### config.mk
export PLATFORM = asap7
export DESIGN_NAME = com_sprom_arb
export DESIGN_NICKNAME = d
export VERILOG_FILES = /design/src/rtl/com_sprom_arb.sv
export SDC_FILE = /design/constraint.sdc
export NUM_CORES = 1
export LEC_CHECK = 0
export BUFFER_PORTS_ARGS = -buffer_cell BUFx2_ASAP7_75t_R
export CAP_MARGIN = 10
export CORE_ASPECT_RATIO = 0.5
export CORE_UTILIZATION = 48
export CORNER = BC
export DETAILED_ROUTE_END_ITERATION = 12
export PLACE_DENSITY = 0.87
export SLEW_MARGIN = 0
export SYNTH_ARGS = -nofsm -noshare
export SYNTH_HDL_FRONTEND = slang
export SYNTH_SLANG_ARGS = --single-unit
### constraint.sdc
# times in ps, capacitances in fF
create_clock -name clk -period 270 [get_ports clk]
set_clock_uncertainty 10 [all_clocks]
set_input_delay 27 -clock clk [delete_from_list [all_inputs] [get_ports clk]]
set_output_delay 27 -clock clk [all_outputs]
set_load 0.5 [all_outputs]
### src/rtl/com_sprom_arb.sv
// -----------------------------------------------------------------------------
// com_sprom_arb
//
// Shares one single-port ROM shell among N_REQ read requesters. A
// work-conserving round-robin arbiter issues at most one ROM read per cycle.
// The granted requester ID is carried through the ROM read latency so the
// returning data can be steered back to the requester that asked for it.
//
// Parameters
//   N_REQ   number of requesters, 1..16
//   DATA_W  ROM data width (same as the shell)
//   DEPTH   ROM depth; ADDR_W = $clog2(DEPTH)
//   RD_LAT  ROM read latency, rd_en to rd_data, 1..4 cycles
//
// Ports
//   clk          system clock
//   rst_n        asynchronous active-low reset
//   req_vld      per-requester request valid
//   req_addr     packed request addresses, requester i at [i*ADDR_W +: ADDR_W]
//   req_rdy      one-hot grant (combinational, same cycle as the request)
//   rsp_vld      one-hot response strobe, no backpressure
//   rsp_data     response data shared by all requesters, qualified by rsp_vld
//   rom_rd_en    ROM shell read enable
//   rom_rd_addr  ROM shell read address
//   rom_rd_data  ROM shell read data
//
// Build option
//   COM_SPROM_ARB_OREG_EN  when defined, rsp_vld/rsp_data are registered once
//                          more (response latency RD_LAT+1); otherwise the
//                          response is presented in the cycle the ROM data
//                          arrives (latency RD_LAT).
// -----------------------------------------------------------------------------
module com_sprom_arb #(
    parameter int  N_REQ  = 4,
    parameter int  DATA_W = 32,
    parameter int  DEPTH  = 64,
    parameter int  RD_LAT = 1,
    localparam int ADDR_W = $clog2(DEPTH),
    localparam int ID_W   = (N_REQ > 1) ? $clog2(N_REQ) : 1
) (
    input  logic                    clk,
    input  logic                    rst_n,
    input  logic [N_REQ-1:0]        req_vld,
    input  logic [N_REQ*ADDR_W-1:0] req_addr,
    output logic [N_REQ-1:0]        req_rdy,
    output logic [N_REQ-1:0]        rsp_vld,
    output logic [DATA_W-1:0]       rsp_data,
    output logic                    rom_rd_en,
    output logic [ADDR_W-1:0]       rom_rd_addr,
    input  logic [DATA_W-1:0]       rom_rd_data
);

    // Decode a requester ID into a one-hot strobe vector.
    function automatic logic [N_REQ-1:0] id_to_onehot(input logic [ID_W-1:0] id);
        logic [N_REQ-1:0] oh;
        oh = '0;
        for (int k = 0; k < N_REQ; k++) begin
            if (id == ID_W'(k)) begin
                oh[k] = 1'b1;
            end
        end
        return oh;
    endfunction

    logic [ID_W-1:0]         rr_ptr;
    logic [2*N_REQ-1:0]      vld_dbl;
    logic [2*N_REQ-1:0]      vld_shift;
    logic [N_REQ-1:0]        vld_rot;
    logic                    win_any;
    logic [ID_W-1:0]         win_off;
    logic [ID_W:0]           win_sum;
    logic [ID_W-1:0]         win_id;
    logic [N_REQ-1:0]        grant_oh;
    logic [ADDR_W-1:0]       addr_sel;

    logic [RD_LAT-1:0]       pipe_vld_p;
    logic [ID_W-1:0]         pipe_id_p [RD_LAT];
    logic                    last_vld;
    logic [ID_W-1:0]         last_id;
    logic [N_REQ-1:0]        last_oh;

    // ---- Stage: arbitration (combinational, request cycle) ----
    // Rotating the valid vector so rr_ptr lands on bit 0 turns the
    // round-robin search into a plain lowest-index priority pick.
    assign vld_dbl   = {req_vld, req_vld};
    assign vld_shift = vld_dbl >> rr_ptr;
    assign vld_rot   = vld_shift[N_REQ-1:0];

    always_comb begin
        win_any = 1'b0;
        win_off = '0;
        for (int k = N_REQ - 1; k >= 0; k--) begin
            if (vld_rot[k]) begin
                win_any = 1'b1;
                win_off = ID_W'(k);
            end
        end
    end

    // Undo the rotation: winner = (rr_ptr + offset) mod N_REQ.
    assign win_sum = {1'b0, rr_ptr} + {1'b0, win_off};
    assign win_id  = (win_sum >= (ID_W+1)'(N_REQ)) ? ID_W'(win_sum - (ID_W+1)'(N_REQ))
                                                   : win_sum[ID_W-1:0];

    always_comb begin
        grant_oh = '0;
        addr_sel = '0;
        for (int k = 0; k < N_REQ; k++) begin
            if (win_any && (win_id == ID_W'(k))) begin
                grant_oh[k] = 1'b1;
                addr_sel    = req_addr[k*ADDR_W +: ADDR_W];
            end
        end
    end

    // The grant path is combinational, so it is forced low while reset is
    // asserted to keep every output quiet during reset.
    assign req_rdy     = rst_n ? grant_oh : '0;
    assign rom_rd_en   = rst_n & win_any;
    assign rom_rd_addr = (rst_n && win_any) ? addr_sel : '0;

    always_ff @(posedge clk or negedge rst_n) begin
        if (!rst_n) begin
            rr_ptr <= '0;
        end else if (win_any) begin
            rr_ptr <= (win_id == ID_W'(N_REQ - 1)) ? '0 : win_id + ID_W'(1);
        end
    end

    // ---- Stage: ROM latency pipe, p0 .. p(RD_LAT-1) ----
    // Only the valid bits need reset; an ID is never looked at unless its
    // valid bit is set, which also discards in-flight reads on reset.
    always_ff @(posedge clk or negedge rst_n) begin
        if (!rst_n) begin
            pipe_vld_p <= '0;
        end else begin
            pipe_vld_p[0] <= rom_rd_en;
            for (int s = 1; s < RD_LAT; s++) begin
                pipe_vld_p[s] <= pipe_vld_p[s-1];
            end
        end
    end

    always_ff @(posedge clk) begin
        pipe_id_p[0] <= win_id;
        for (int s = 1; s < RD_LAT; s++) begin
            pipe_id_p[s] <= pipe_id_p[s-1];
        end
    end

    assign last_vld = pipe_vld_p[RD_LAT-1];
    assign last_id  = pipe_id_p[RD_LAT-1];
    assign last_oh  = last_vld ? id_to_onehot(last_id) : '0;

    // ---- Stage: response output ----
`ifdef COM_SPROM_ARB_OREG_EN
    logic [N_REQ-1:0]  rsp_vld_q;
    logic [DATA_W-1:0] rsp_data_q;

    always_ff @(posedge clk or negedge rst_n) begin
        if (!rst_n) begin
            rsp_vld_q  <= '0;
            rsp_data_q <= '0;
        end else begin
            rsp_vld_q <= last_oh;
            if (last_vld) begin
                rsp_data_q <= rom_rd_data;
            end
        end
    end

    assign rsp_vld  = rsp_vld_q;
    assign rsp_data = rsp_data_q;
`else
    // The ROM output is passed through in the response cycle; between
    // responses the last delivered word is replayed from a holding register
    // so rsp_data never follows unrelated ROM output.
    logic [DATA_W-1:0] rsp_hold;

    always_ff @(posedge clk or negedge rst_n) begin
        if (!rst_n) begin
            rsp_hold <= '0;
        end else if (last_vld) begin
            rsp_hold <= rom_rd_data;
        end
    end

    assign rsp_vld  = last_oh;
    assign rsp_data = last_vld ? rom_rd_data : rsp_hold;
`endif

endmodule

# Yosys cells after proc, flatten, opt, wreduce, memory -nomap -nowiden
# Memory sizes are Yosys's and may differ from the RTL's.
# Cells that the tools add are included.
# W data, S select, Z words.
[word_totals]
reg_bits = 35
ram_bits = 2
inputBits = 62
output_inout_bits = 47
elab_cells = 49
mem_count = 1
[memory_table]
columns = ["name", "depth", "word_bits", "rd", "rd_clocked_by_memory_dff", "wr", "line", "text"]
rows = [
  ["pipe_id_p", 1, 2, 1, 0, 1, "77", "logic [ID_W-1:0] pipe_id_p [RD_LAT];"],
]
[classes]
add_sub_neg = 3
order_cmp = 1
eq_ne = 6
shift = 1
n_mux = 26
n_bitwise = 1
n_reduce_logical = 7
[ops]
columns = ["op", "n"]
rows = [
  ["$mux W32", 1],
  ["$mux W6", 5],
  ["$mux W1", 12],
  ["$mux W2", 6],
  ["$eq A2 B2 Y1 const B", 4],
  ["$mux W4", 2],
  ["$shr A8 B2 Y4", 1],
  ["$logic_and A1 B1 Y1", 5],
  ["$eq A2 B1 Y1 const B", 2],
  ["$logic_not A2 Y1", 2],
  ["$add A2 B2 Y3", 1],
  ["$ge A3 B3 Y1 const B", 1],
  ["$add A2 B1 Y2 const B", 1],
  ["$sub A2 B1 Y2 const B", 1],
  ["$and A1 B1 Y1", 1],
]

# Longest topological paths before layout
# Gate-level depths: netlist of run 1.
[logic_depth]
ltp_word = 15
depth_mapped = 6
mapped_depth_nobuf = 5

# Worst setup path after synthesis of run 1
# No wires, ideal clock.
[synth_path]
path_kind = "reg2out"
start = "reg rr_ptr[1]"
end = "out rom_rd_addr[0]"
arrival_ps = 197.5
t_required_ps = 233.0
setup_slack_ps = 35.5
path_stages_with_launch = 7
cell_sequence = "DFFASRHQNx1 BUFx6f NAND2x2 AO22x2 AOI221x1 NOR2x2 OA31x2"
[synth_via]
elab_chain_len = 15
elab_cells_between_ends = 27
cone_classes = "add/sub: 2; order compare: 1; eq/ne: 3; shift: 1; mux: 14; reduce/logical: 6"
[synth_lines]
columns = ["item", "line", "text"]
rows = [
  ["from (decl)", "65", "logic [ID_W-1:0] rr_ptr;"],
  ["from (signal assigned)", "126", "rr_ptr <= (win_id == ID_W'(N_REQ - 1)) ? '0 : win_id + ID_W'(1);"],
  ["$shr A8 B2 Y4", "86", "assign vld_shift = vld_dbl >> rr_ptr;"],
  ["$mux W2 (4 in series)", "93", "if (vld_rot[k]) begin"],
  ["$add A2 B2 Y3", "101", "assign win_sum = {1'b0, rr_ptr} + {1'b0, win_off};"],
  ["$ge A3 B3 Y1 / $sub A2 B1 Y2 (equally long branches)", "102", "assign win_id = (win_sum >= (ID_W+1)'(N_REQ)) ? ID_W'(win_sum - (ID_W+1)'(N_REQ))"],
  ["$mux W2", "102", ""],
  ["$logic_not A2 Y1", "109", "if (win_any && (win_id == ID_W'(k))) begin"],
  ["$logic_and A1 B1 Y1", "109", ""],
  ["$mux W6 (4 in series)", "109", ""],
  ["$mux W6 *", "120", "assign rom_rd_addr = (rst_n && win_any) ? addr_sel : '0;"],
  ["to (decl)", "49", "output logic [ADDR_W-1:0] rom_rd_addr,"],
]
# Mark *: on every way between the ends. The rest lies on a longest branch, timed or not.

# Worst setup path after layout of run 1
[layout_path]
start = "reg rr_ptr[1]"
end = "out rom_rd_addr[3]"
# Same word-level chain as after synthesis.

==> metrics.txt, run 1 <==
HP Start=rom_rd_data[1]; global-route M4 utilization=0.02665; WHS Path Cells=3; HPWL after DPL=561.9 um; Power Density=16480 mW/mm2; starting DRC count in detailed routing=67; min-delay worst type=in -> reg; via/cell ratio=6.430; Tightest Pin Transition=105.6 ps; Slew HR=0.6701; max-slew violation count=0; Yosys reg bits=37; adder-cell share of the synthesized area=0; clk root buf=BUFx4; commonest non-fill, non-tap cell in the layout=BUFx2; crit end category=output pin; starting density of the core=0.4983; Max Cap Violations=0; RSZ-0062 raised after global routing=yes; H-tree depth=2; final WL=829 um; RePlAce Congestion=0.5309; final hold vios=0; first-pass GRT wire length=1305 um; Placed Instances=369; R2R Path Start=rr_ptr[1]; Top Ports=109; Clock Pin Slew Worst Setup and Hold Paths=17 ps; M2 Use GR=0.1791; Max clock buf depth=2; wire per inst=1.928 um; antenna viol nets, final=0; Sink Count=37; Nets=452; Distinct cells, synth=23; largest family of logic cells by synthesized area=compound AO/OA/AOI/OAI gates; CTS tree=done; failing checks=negative setup slack; Syn Inst Count=193; kind of critical path=reg -> out; DRT Pass-1 Iters=4; vias in the first global route=2828; final setup vio count=7; setup ws final=-6.334 ps; Inserted Diodes=0; post-synth top area cell=DFFASRHQNx1; area grow syn2layout=50.56%; synth top area cells=DFFASRHQNx1 44%, OA21x2 11%, NAND2x1 9.6%, OA31x2 9.5%, AND3x1 4.4%; CTS buffer count=5; startpoint types=register; Layout Cells excl Fill=430; XOR/XNOR Fraction of Synth Area=0; YS warnings=1; I/O Buffers=108; Fill cells=271; commonest non-fill, non-tap cells in the layout=147 x BUFx2, 35 x DFFASRHQNx1, 35 x TIEHIx1, 33 x NAND2x1, 31 x OA21x2; insertion delay to the later sink of the worst-skew pair=41 ps; drt drc=0; M3 Usage GRT=0.2388; max frequency=3.619 GHz; Site Rows=20; Max VDD drop=7.829 mV; register area share after synthesis=0.4627; min Tclk post-route=276.3 ps; worst reg2reg path endpoint=rr_ptr[1]; Critical Path Fanout Max=5; status=complete, but fails checks; mapped cell area=29.93 um2; Via Count=2765; setup tns final=-25.60 ps; GRT Util Overall=0.1018; fin crit share=1.023; share of cells above drive strength 1=0.6026; top-area cell type share of the netlist area=0.4433; largest net degree at the start of global routing=45; GRT Residual Overflow=0; R2R Setup Slk=72 ps; R2R depth=5; crit path DAT=239 ps; LEAKAGE=0.02267 uW; GR peak layer=M3; Compound-Gate Fraction of Synth Area=0.2893; die area=99.86 um2; Worst EP required=233 ps; WHS Endpoint=rsp_hold[1]; Final Hold Slack=1.160 ps; post-synthesis simple-gate area fraction=0.2002; Horiz. Die Dim=13.17 um; average size of a mapped cell=0.1551 um2; placeable core area=60.07 um2; chip height=7.584 um
worst max-delay path by stage:
stage / startpoint / to / slack (ps)
floorplan: rr_ptr[1] / rom_rd_addr[0] / 35
global placement: rr_ptr[1] / rom_rd_addr[5] / 34
detailed placement: rr_ptr[1] / rom_rd_addr[5] / 26
CTS: rr_ptr[1] / rom_rd_addr[5] / -2
global route: rr_ptr[1] / rom_rd_addr[3] / -12
finish: rr_ptr[1] / rom_rd_addr[3] / -6
critical path: stages (launching register included):
cell and delay, ps:
DFFASRHQNx1 58, AND2x2 24, AO21x1 19, AOI221x1 17, BUFx3 22, OA31x2 20
OA31x2 21, BUFx3 13
synthesized netlist by cell type:
cell type / n
DFFASRHQNx1: 35
NAND2x1: 33
OA21x2: 31
AND3x1: 15
OA31x2: 13
AND2x2: 11
INVx1: 10
BUFx2: 9
AO21x1: 8
AO221x1: 7
OAI21x1: 5
OR3x1: 3
DFFHQNx1: 2
NOR2x1: 2
AO22x2: 1
AOI221x1: 1
BUFx3: 1
BUFx6f: 1
INVx2: 1
NAND2x2: 1
NOR2x2: 1
OR4x1: 1
TIEHIx1: 1
through the flow:
step	cell area (um2)	power [uW]	utilization	setup WS, ps
after floorplan	31.42	464.5	-	35.49
after global placement	40.01	545.2	0.6660	33.77
after detailed placement	40.01	553.4	0.6660	26.42
after CTS	44.34	728.8	0.7381	-2.330
after global routing	45.07	764.9	0.7502	-12.35
final	45.07	742.7	0.7502	-6.334
cells by family after synthesis:
logic type,after synthesis
flip-flops,37
AND/OR/NAND/NOR,67
buffers and inverters,22
other,1
AO/OA/AOI/OAI,66
where the power goes:
part	total, uW	internal [uW]	switching, uW
Clock	134	63.3	70.2
Combinational	368	200	168
Sequential	241	218	22.6
layout make-up:
class	count	area (um2)	share of cell area
Multi-Input combinational cell	133	14.78	0.3280
Clock buffer	6	0.6853	0.01521
Clock inverter	1	0.08748	0.001941
Inverter	11	0.4957	0.01100
Timing Repair Buffer	167	12.47	0.2766
Sequential cell	37	13.85	0.3073
Tie cell	35	1.531	0.03397
Tap cell	40	1.166	0.02588
sequential cells by signal, indices dropped and copies added, names as in the netlist:
| register | cells |
|---|---|
| rsp_hold | 32 |
| pipe_id_p | 2 |
| rr_ptr | 2 |
| last_vld | 1 |
repair_timing:
| item | 4_1_cts | 5_1_grt |
|---|---|---|
| hold buffers | 39 | 7 |
| resized for setup | 7 | 2 |
| hold endpoints to repair | 44 | 7 |
| pin swaps | 2 | 5 |
| setup buffers | 7 | 1 |
| gates cloned | 0 | 0 |
| endpoints found under the setup margin | 7 | 7 |
layer usage:
layer  routed length [um]  vias to the layer above
M1                      -                     1029
M2                    229                     1429
M3                    458                      205
M4                     68                      102
M5                     72                        0
M6                      0                        0
M7                      0                        -
No activity file was read; power rests on OpenSTA's default activity.
==> run 2, diff against run 1 <==
--- a/config.mk
+++ b/config.mk
@@ -8,11 +8,11 @@
 export BUFFER_PORTS_ARGS = -buffer_cell BUFx2_ASAP7_75t_R
 export CAP_MARGIN = 10
 export CORE_ASPECT_RATIO = 0.5
-export CORE_UTILIZATION = 48
+export CORE_UTILIZATION = 52
 export CORNER = BC
 export DETAILED_ROUTE_END_ITERATION = 12
-export PLACE_DENSITY = 0.87
-export SLEW_MARGIN = 0
+export PLACE_DENSITY = 0.93
+export SKIP_LAST_GASP = 1
 export SYNTH_ARGS = -nofsm -noshare
 export SYNTH_HDL_FRONTEND = slang
 export SYNTH_SLANG_ARGS = --single-unit
==> constraint.sdc (replaced) <==
# times in ps, capacitances in fF
create_clock -name clk -period 340 [get_ports clk]
set_clock_uncertainty 10 [all_clocks]
set_input_delay 34 -clock clk [delete_from_list [all_inputs] [get_ports clk]]
set_output_delay 34 -clock clk [all_outputs]
set_load 0.5 [all_outputs]
==> run 2 against run 1 <==
  * The run now ends clean
  * Critical path depth unchanged
  * Worst setup slack improved by 38 ps
  * Die area decreased by 6.1%
  * First-iteration DRC count increased by 33%
  * Register-to-register slack improved by 52 ps
  * Via count decreased by 5.3%
  * Total power decreased by 26%
  * Final cell count decreased by 5.3%
  * Non-clock buffer count decreased by 22
  * Wire length decreased by 11%
==> metrics.txt, run 2 (synthesized netlist as in run 1, its figures left out) <==
Top Ports=109 (unchanged); commonest non-fill, non-tap cell in the layout=BUFx2 (unchanged); Max VDD drop=6.368 mV (was 7.829 mV); CTS buffer count=5 (unchanged); drt drc=0 (unchanged); GRT Util Overall=0.09719 (was 0.1018); share of cells above drive strength 1=0.5745 (was 0.6026); Nets=430 (was 452); Slew HR=0.7057 (was 0.6701); max frequency=3.240 GHz; starting DRC count in detailed routing=89 (was 67); total power=547.7 uW (was 742.7 uW); area grow syn2layout=43.93% (was 50.56%); max reg flops=32 (unchanged); I/O Buffers=108 (unchanged); die area=93.75 um2 (was 99.86 um2); clk root buf=BUFx4 (unchanged); Site Rows=19 (was 20); R2R Path Start=rr_ptr[1] (unchanged); RSZ-0062 raised after global routing=no (was yes); Via Count=2618 (was 2765); setup tns final=0 ps (was -25.60 ps); min-delay worst type=in -> async (was in -> reg); wire per inst=1.813 um (was 1.928 um); insertion delay to the later sink of the worst-skew pair=41 ps (about the same); fin crit share=0.9077; RePlAce Congestion=0.5327 (was 0.5309); Sink Count=37 (unchanged); Power Density=12710 mW/mm2 (was 16480 mW/mm2); starting density of the core=0.5457 (was 0.4983); Top reg by flops=rsp_hold (unchanged); final setup vio count=0 (was 7); antenna viol nets, final=0 (unchanged); kind of critical path=reg -> out (unchanged); Largest regs=rsp_hold (32), pipe_id_p (2), rr_ptr (2) (unchanged); chip height=7.365 um (was 7.584 um); startpoint types=register (unchanged); max-slew violation count=0 (unchanged); Tightest Pin Transition=94.19 ps (was 105.6 ps); Worst EP required=296 ps (was 233 ps); Max clock buf depth=2 (unchanged); LEAKAGE=0.02123 uW (was 0.02267 uW); Max Cap Violations=0 (unchanged); status=complete, no violations (was complete, but fails checks); commonest non-fill, non-tap cells in the layout=142 x BUFx2, 35 x DFFASRHQNx1, 35 x TIEHIx1, 33 x NAND2x1, 31 x OA21x2 (was 147 x BUFx2, 35 x DFFASRHQNx1, 35 x TIEHIx1, 33 x NAND2x1, 31 x OA21x2); first-pass GRT wire length=1182 um (was 1305 um); Clock Pin Slew Worst Setup and Hold Paths=17 ps (about the same); min Tclk post-route=308.6 ps; final WL=738 um (was 829 um); vias in the first global route=2703 (was 2828); crit path DAT=265 ps (was 239 ps); largest net degree at the start of global routing=61 (was 45); GRT Residual Overflow=0 (unchanged); DRT Pass-1 Iters=4 (unchanged); Setup crit start=rr_ptr[1] (unchanged); Inserted Diodes=0 (unchanged); Horiz. Die Dim=12.73 um (was 13.17 um); crit end category=output pin (unchanged); placeable core area=54.85 um2 (was 60.07 um2); Final Hold Slack=3.157 ps (was 1.160 ps); Critical Path Fanout Max=9 (was 5); H-tree depth=2 (unchanged); CTS tree=done (unchanged); HPWL after DPL=542.6 um (was 561.9 um); Fill cells=221 (was 271); via/cell ratio=6.432 (was 6.430); final hold vios=0 (unchanged); post_cts resized=0 (was 7)
run 2: cell count changes in the layout (fill, tap and decap cells not counted), sizes merged:
cell  before  now
BUF      173  152
run 2: routing by layer:
metal	wire length, um	part of all wire	vias to the layer above	track usage
M6	0	0	0	0
M4	65	0.088	85	0.03639
M7	0	0	-	0
M2	210	0.28	1354	0.1705
M3	388	0.53	193	0.2183
M5	74	0.10	0	0.05283
M1	-	-	986	-
run 2: path summary, 6_finish.rpt:
path / endpoint / slack, ps / cells after the start
worst min-delay path: rsp_hold[12] / 3 / 2
worst max-delay path: rom_rd_addr[5] / 31 / 7
min in group clk: last_vld / 6 / 2
max in group asynchronous: rsp_hold[6] / 293 / 2
worst max register to register: rr_ptr[1] / 124 / 5
worst min register to register: rsp_hold[0] / 27 / 1
run 2: repair_timing:
action                                 CTS  global route
endpoints found under the hold margin   32             0
hold buffers                            32             0
setup buffers                            0             3
setup endpoints to repair                0             1
run 2: critical path, cell delays in order, from the launching register on:
cell         delay (ps)
DFFASRHQNx1          71
NAND2x2              19
AO22x2               25
AOI221x1             30
BUFx3                28
OA31x2               17
OA31x2               19
BUFx2                13
run 2: area by class of cell:
type | count | area (um2) | area share
clock buffer | 7 | 0.6561 | 0.01523
clock inverter | 1 | 0.08748 | 0.002030
inverter | 11 | 0.4957 | 0.01151
multi-input combinational | 133 | 14.65 | 0.3401
sequential | 37 | 13.85 | 0.3215
tap | 38 | 1.108 | 0.02572
tie | 35 | 1.531 | 0.03553
timing repair buffer | 145 | 10.70 | 0.2484
run 2: where the power goes:
group          total, uW  internal, uW  switching (uW)
clock network       99.6          44.6            55.0
logic                246           133             113
registers            202           173            28.7
run 2: metrics by stage:
| stage | instances | utilization | cell area [um2] | setup WS [ps] |
|---|---|---|---|---|
| finish | 407 | 0.7855 | 43.08 | 31.39 |
| global route | 407 | 0.7855 | 43.08 | 25.28 |
| CTS | 404 | 0.7807 | 42.82 | 8.417 |
| detailed placement | 364 | 0.7246 | 39.75 | 53.53 |
| global placement | 364 | 0.7246 | 39.75 | 60.80 |
| floorplan | 227 | - | 31.42 | 98.49 |
==> run 3, diff against run 2 <==
--- a/config.mk
+++ b/config.mk
@@ -8,10 +8,11 @@
 export BUFFER_PORTS_ARGS = -buffer_cell BUFx2_ASAP7_75t_R
 export CAP_MARGIN = 10
 export CORE_ASPECT_RATIO = 0.5
-export CORE_UTILIZATION = 52
+export CORE_UTILIZATION = 38
 export CORNER = BC
+export CTS_CLUSTER_DIAMETER = 30
 export DETAILED_ROUTE_END_ITERATION = 12
-export PLACE_DENSITY = 0.93
+export PLACE_DENSITY = 0.73
 export SKIP_LAST_GASP = 1
 export SYNTH_ARGS = -nofsm -noshare
 export SYNTH_HDL_FRONTEND = slang
==> run 3 against run 2 <==
  * Sequential power hardly changed
  * Sequential share of layout area about the same
  * First-iteration DRC count is 45% lower
  * Combinational power is 3% lower
  * Die area grew 28%
  * Cell area rose by 0.10%
  * Clock power about the same
  * Hold slack gained 2.4 ps
  * Core utilization is 20 points lower
  * Largest cell class unchanged
==> metrics.txt, run 3 (synthesized netlist as in run 1, its figures left out) <==
CTS buffer count=5 (unchanged); wire per inst=1.718 um (was 1.813 um); total net switching power=187.7 uW (was 196.5 uW); die area=120.4 um2 (was 93.75 um2); GRT Residual Overflow=0 (unchanged); fin crit share=0.9180 (was 0.9077); final WL=706 um (was 738 um); Flop pwr share=0.373 (was 0.369); wl on M2=218 um (was 210 um); Inserted Diodes=0 (unchanged); max reg flops=32 (unchanged); Horiz. Die Dim=14.55 um (was 12.73 um); max frequency=3.204 GHz (was 3.240 GHz); drt drc=0 (unchanged); commonest non-fill, non-tap cell in the layout=BUFx2 (unchanged); R2R Setup Slk=123 ps (was 124 ps); insertion delay to the later sink of the worst-skew pair=40 ps (was 41 ps); Fill cells=386 (was 221); antenna viol nets, final=0 (unchanged); RePlAce Congestion=0.5124 (was 0.5327); R2R depth=5 (unchanged); Combinational Power Share=0.440 (was 0.449); LEAKAGE=0.02114 uW (was 0.02123 uW); via/cell ratio=6.185 (was 6.432); Slew HR=0.7448 (was 0.7057); area grow syn2layout=44.08% (was 43.93%); end point of the critical path=rom_rd_addr[0] (was rom_rd_addr[5]); chip height=8.276 um (was 7.365 um); routed wl M4=55 um (was 65 um); Net Sw Frac=0.3464 (was 0.3588); HPWL after DPL=554.4 um (was 542.6 um); RSZ-0062 raised after global routing=no (unchanged); Power Density=12560 mW/mm2 (was 12710 mW/mm2); share of cells above drive strength 1=0.5722 (was 0.5745); Max Cap Violations=0 (unchanged); starting density of the core=0.4040 (was 0.5457); startpoint types=register (unchanged); starting DRC count in detailed routing=49 (was 89); WL M3=344 um (was 388 um); Worst EP required=296 ps (about the same); Nets=429 (was 430); worst reg2reg path endpoint=rr_ptr[1] (unchanged); crit end category=output pin (unchanged); DRT Pass-1 Iters=3 (was 4); Site Rows=22 (was 19); Clock Pin Slew Worst Setup and Hold Paths=16 ps (was 17 ps); vias in the first global route=2605 (was 2703); final setup vio count=0 (unchanged); Sink Count=37 (unchanged); final hold vios=0 (unchanged); Max clock buf depth=2 (unchanged); total power=541.8 uW (was 547.7 uW); placeable core area=74.10 um2 (was 54.85 um2); min Tclk post-route=312.1 ps (was 308.6 ps); power share of the clock group=0.187 (was 0.182); top layer in use=M5 (unchanged); Critical Path Fanout Max=9 (unchanged); post_cts resized=0 (unchanged); Setup crit start=rr_ptr[1] (unchanged); H-tree depth=2 (unchanged); GRT Util Overall=0.07258 (was 0.09719); kind of critical path=reg -> out (unchanged); Largest regs=rsp_hold (32), pipe_id_p (2), rr_ptr (2) (unchanged); crit path DAT=268 ps (was 265 ps); first-pass GRT wire length=1134 um (was 1182 um); CTS tree=done (unchanged); setup tns final=0 ps (unchanged); max-slew violation count=0 (unchanged); Max VDD drop=4.123 mV (was 6.368 mV); R2R Path Start=rr_ptr[1] (unchanged); Top reg by flops=rsp_hold (unchanged); Via Count=2542 (was 2618); status=complete, no violations (unchanged); cell-internal power=354.1 uW (was 351.2 uW); Top Ports=109 (unchanged); clk root buf=BUFx4 (unchanged); I/O Buffers=108 (unchanged); commonest non-fill, non-tap cells in the layout=141 x BUFx2, 35 x DFFASRHQNx1, 35 x TIEHIx1, 33 x NAND2x1, 31 x OA21x2 (was 142 x BUFx2, 35 x DFFASRHQNx1, 35 x TIEHIx1, 33 x NAND2x1, 31 x OA21x2); min-delay worst type=in -> async (unchanged); largest net degree at the start of global routing=39 (was 61); Tightest Pin Transition=81.68 ps (was 94.19 ps)
run 3: cell count changes in the layout (fill, tap and decap cells not counted), sizes merged:
cell  before  now
BUF      152  151
INV       12   11
run 3: cell type report:
type / count / area (um2) / share of cell area
multi-input combinational: 133 / 14.65 / 0.3398
tap: 44 / 1.283 / 0.02975
inverter: 11 / 0.4957 / 0.01149
tie: 35 / 1.531 / 0.03550
clock buffer: 7 / 0.7582 / 0.01758
sequential: 37 / 13.85 / 0.3212
timing repair buffer: 144 / 10.56 / 0.2448
run 3: metrics by stage:
step,util,setup slack (ps),area (um2),instances,hold slack [ps]
floorplan,-,98.49,31.42,227,7.097
global placement,0.5392,58.82,39.95,371,27.15
detailed placement,0.5392,51.84,39.95,371,27.06
CTS,0.5809,6.297,43.04,410,4.931
global route,0.5821,20.56,43.13,411,5.444
finish,0.5821,27.90,43.13,411,5.540
run 3: per-layer routing:
layer	global-route usage	up-vias
M5	0.04925	0
M1	-	983
M3	0.1531	170
M4	0.02250	93
M7	0	-
M6	0	0
M2	0.1314	1296
run 3: how the worst min path moves through the flow:
stage	end	startpoint	slack, ps	depth (start not counted)
final	rsp_hold[12]	rst_n	6	2
after global routing	last_vld	rst_n	5	2
after CTS	last_vld	rst_n	5	2
after detailed placement	rsp_hold[9]	rsp_hold[9]	27	1
after global placement	rsp_hold[9]	rsp_hold[9]	27	1
after floorplan	last_vld	rst_n	7	0
run 3: worst max-delay path: stages (launching register included):
cell and delay, ps:
DFFASRHQNx1 70, NAND2x2 19, AO22x2 25, AOI221x1 30, BUFx3 30, OA31x2 19, OA31x2 19, BUFx2 13
run 3: repair_timing:
item / 4_1_cts / 5_1_grt
endpoints found under the hold margin: 32 / 0
endpoints found under the setup margin: 0 / 6
setup buffers: 0 / 1
hold buffers: 32 / 0
run 3: power by group through the flow:
stage / registers [uW] / logic [uW] / clock network (uW)
6_report: 202 / 238 / 101
5_1_grt: 203 / 249 / 108
4_1_cts: 202 / 237 / 104
3_5_place_dp: 205 / 229 / 0
3_3_place_gp: 204 / 224 / 0
2_1_floorplan: 189 / 180 / 0
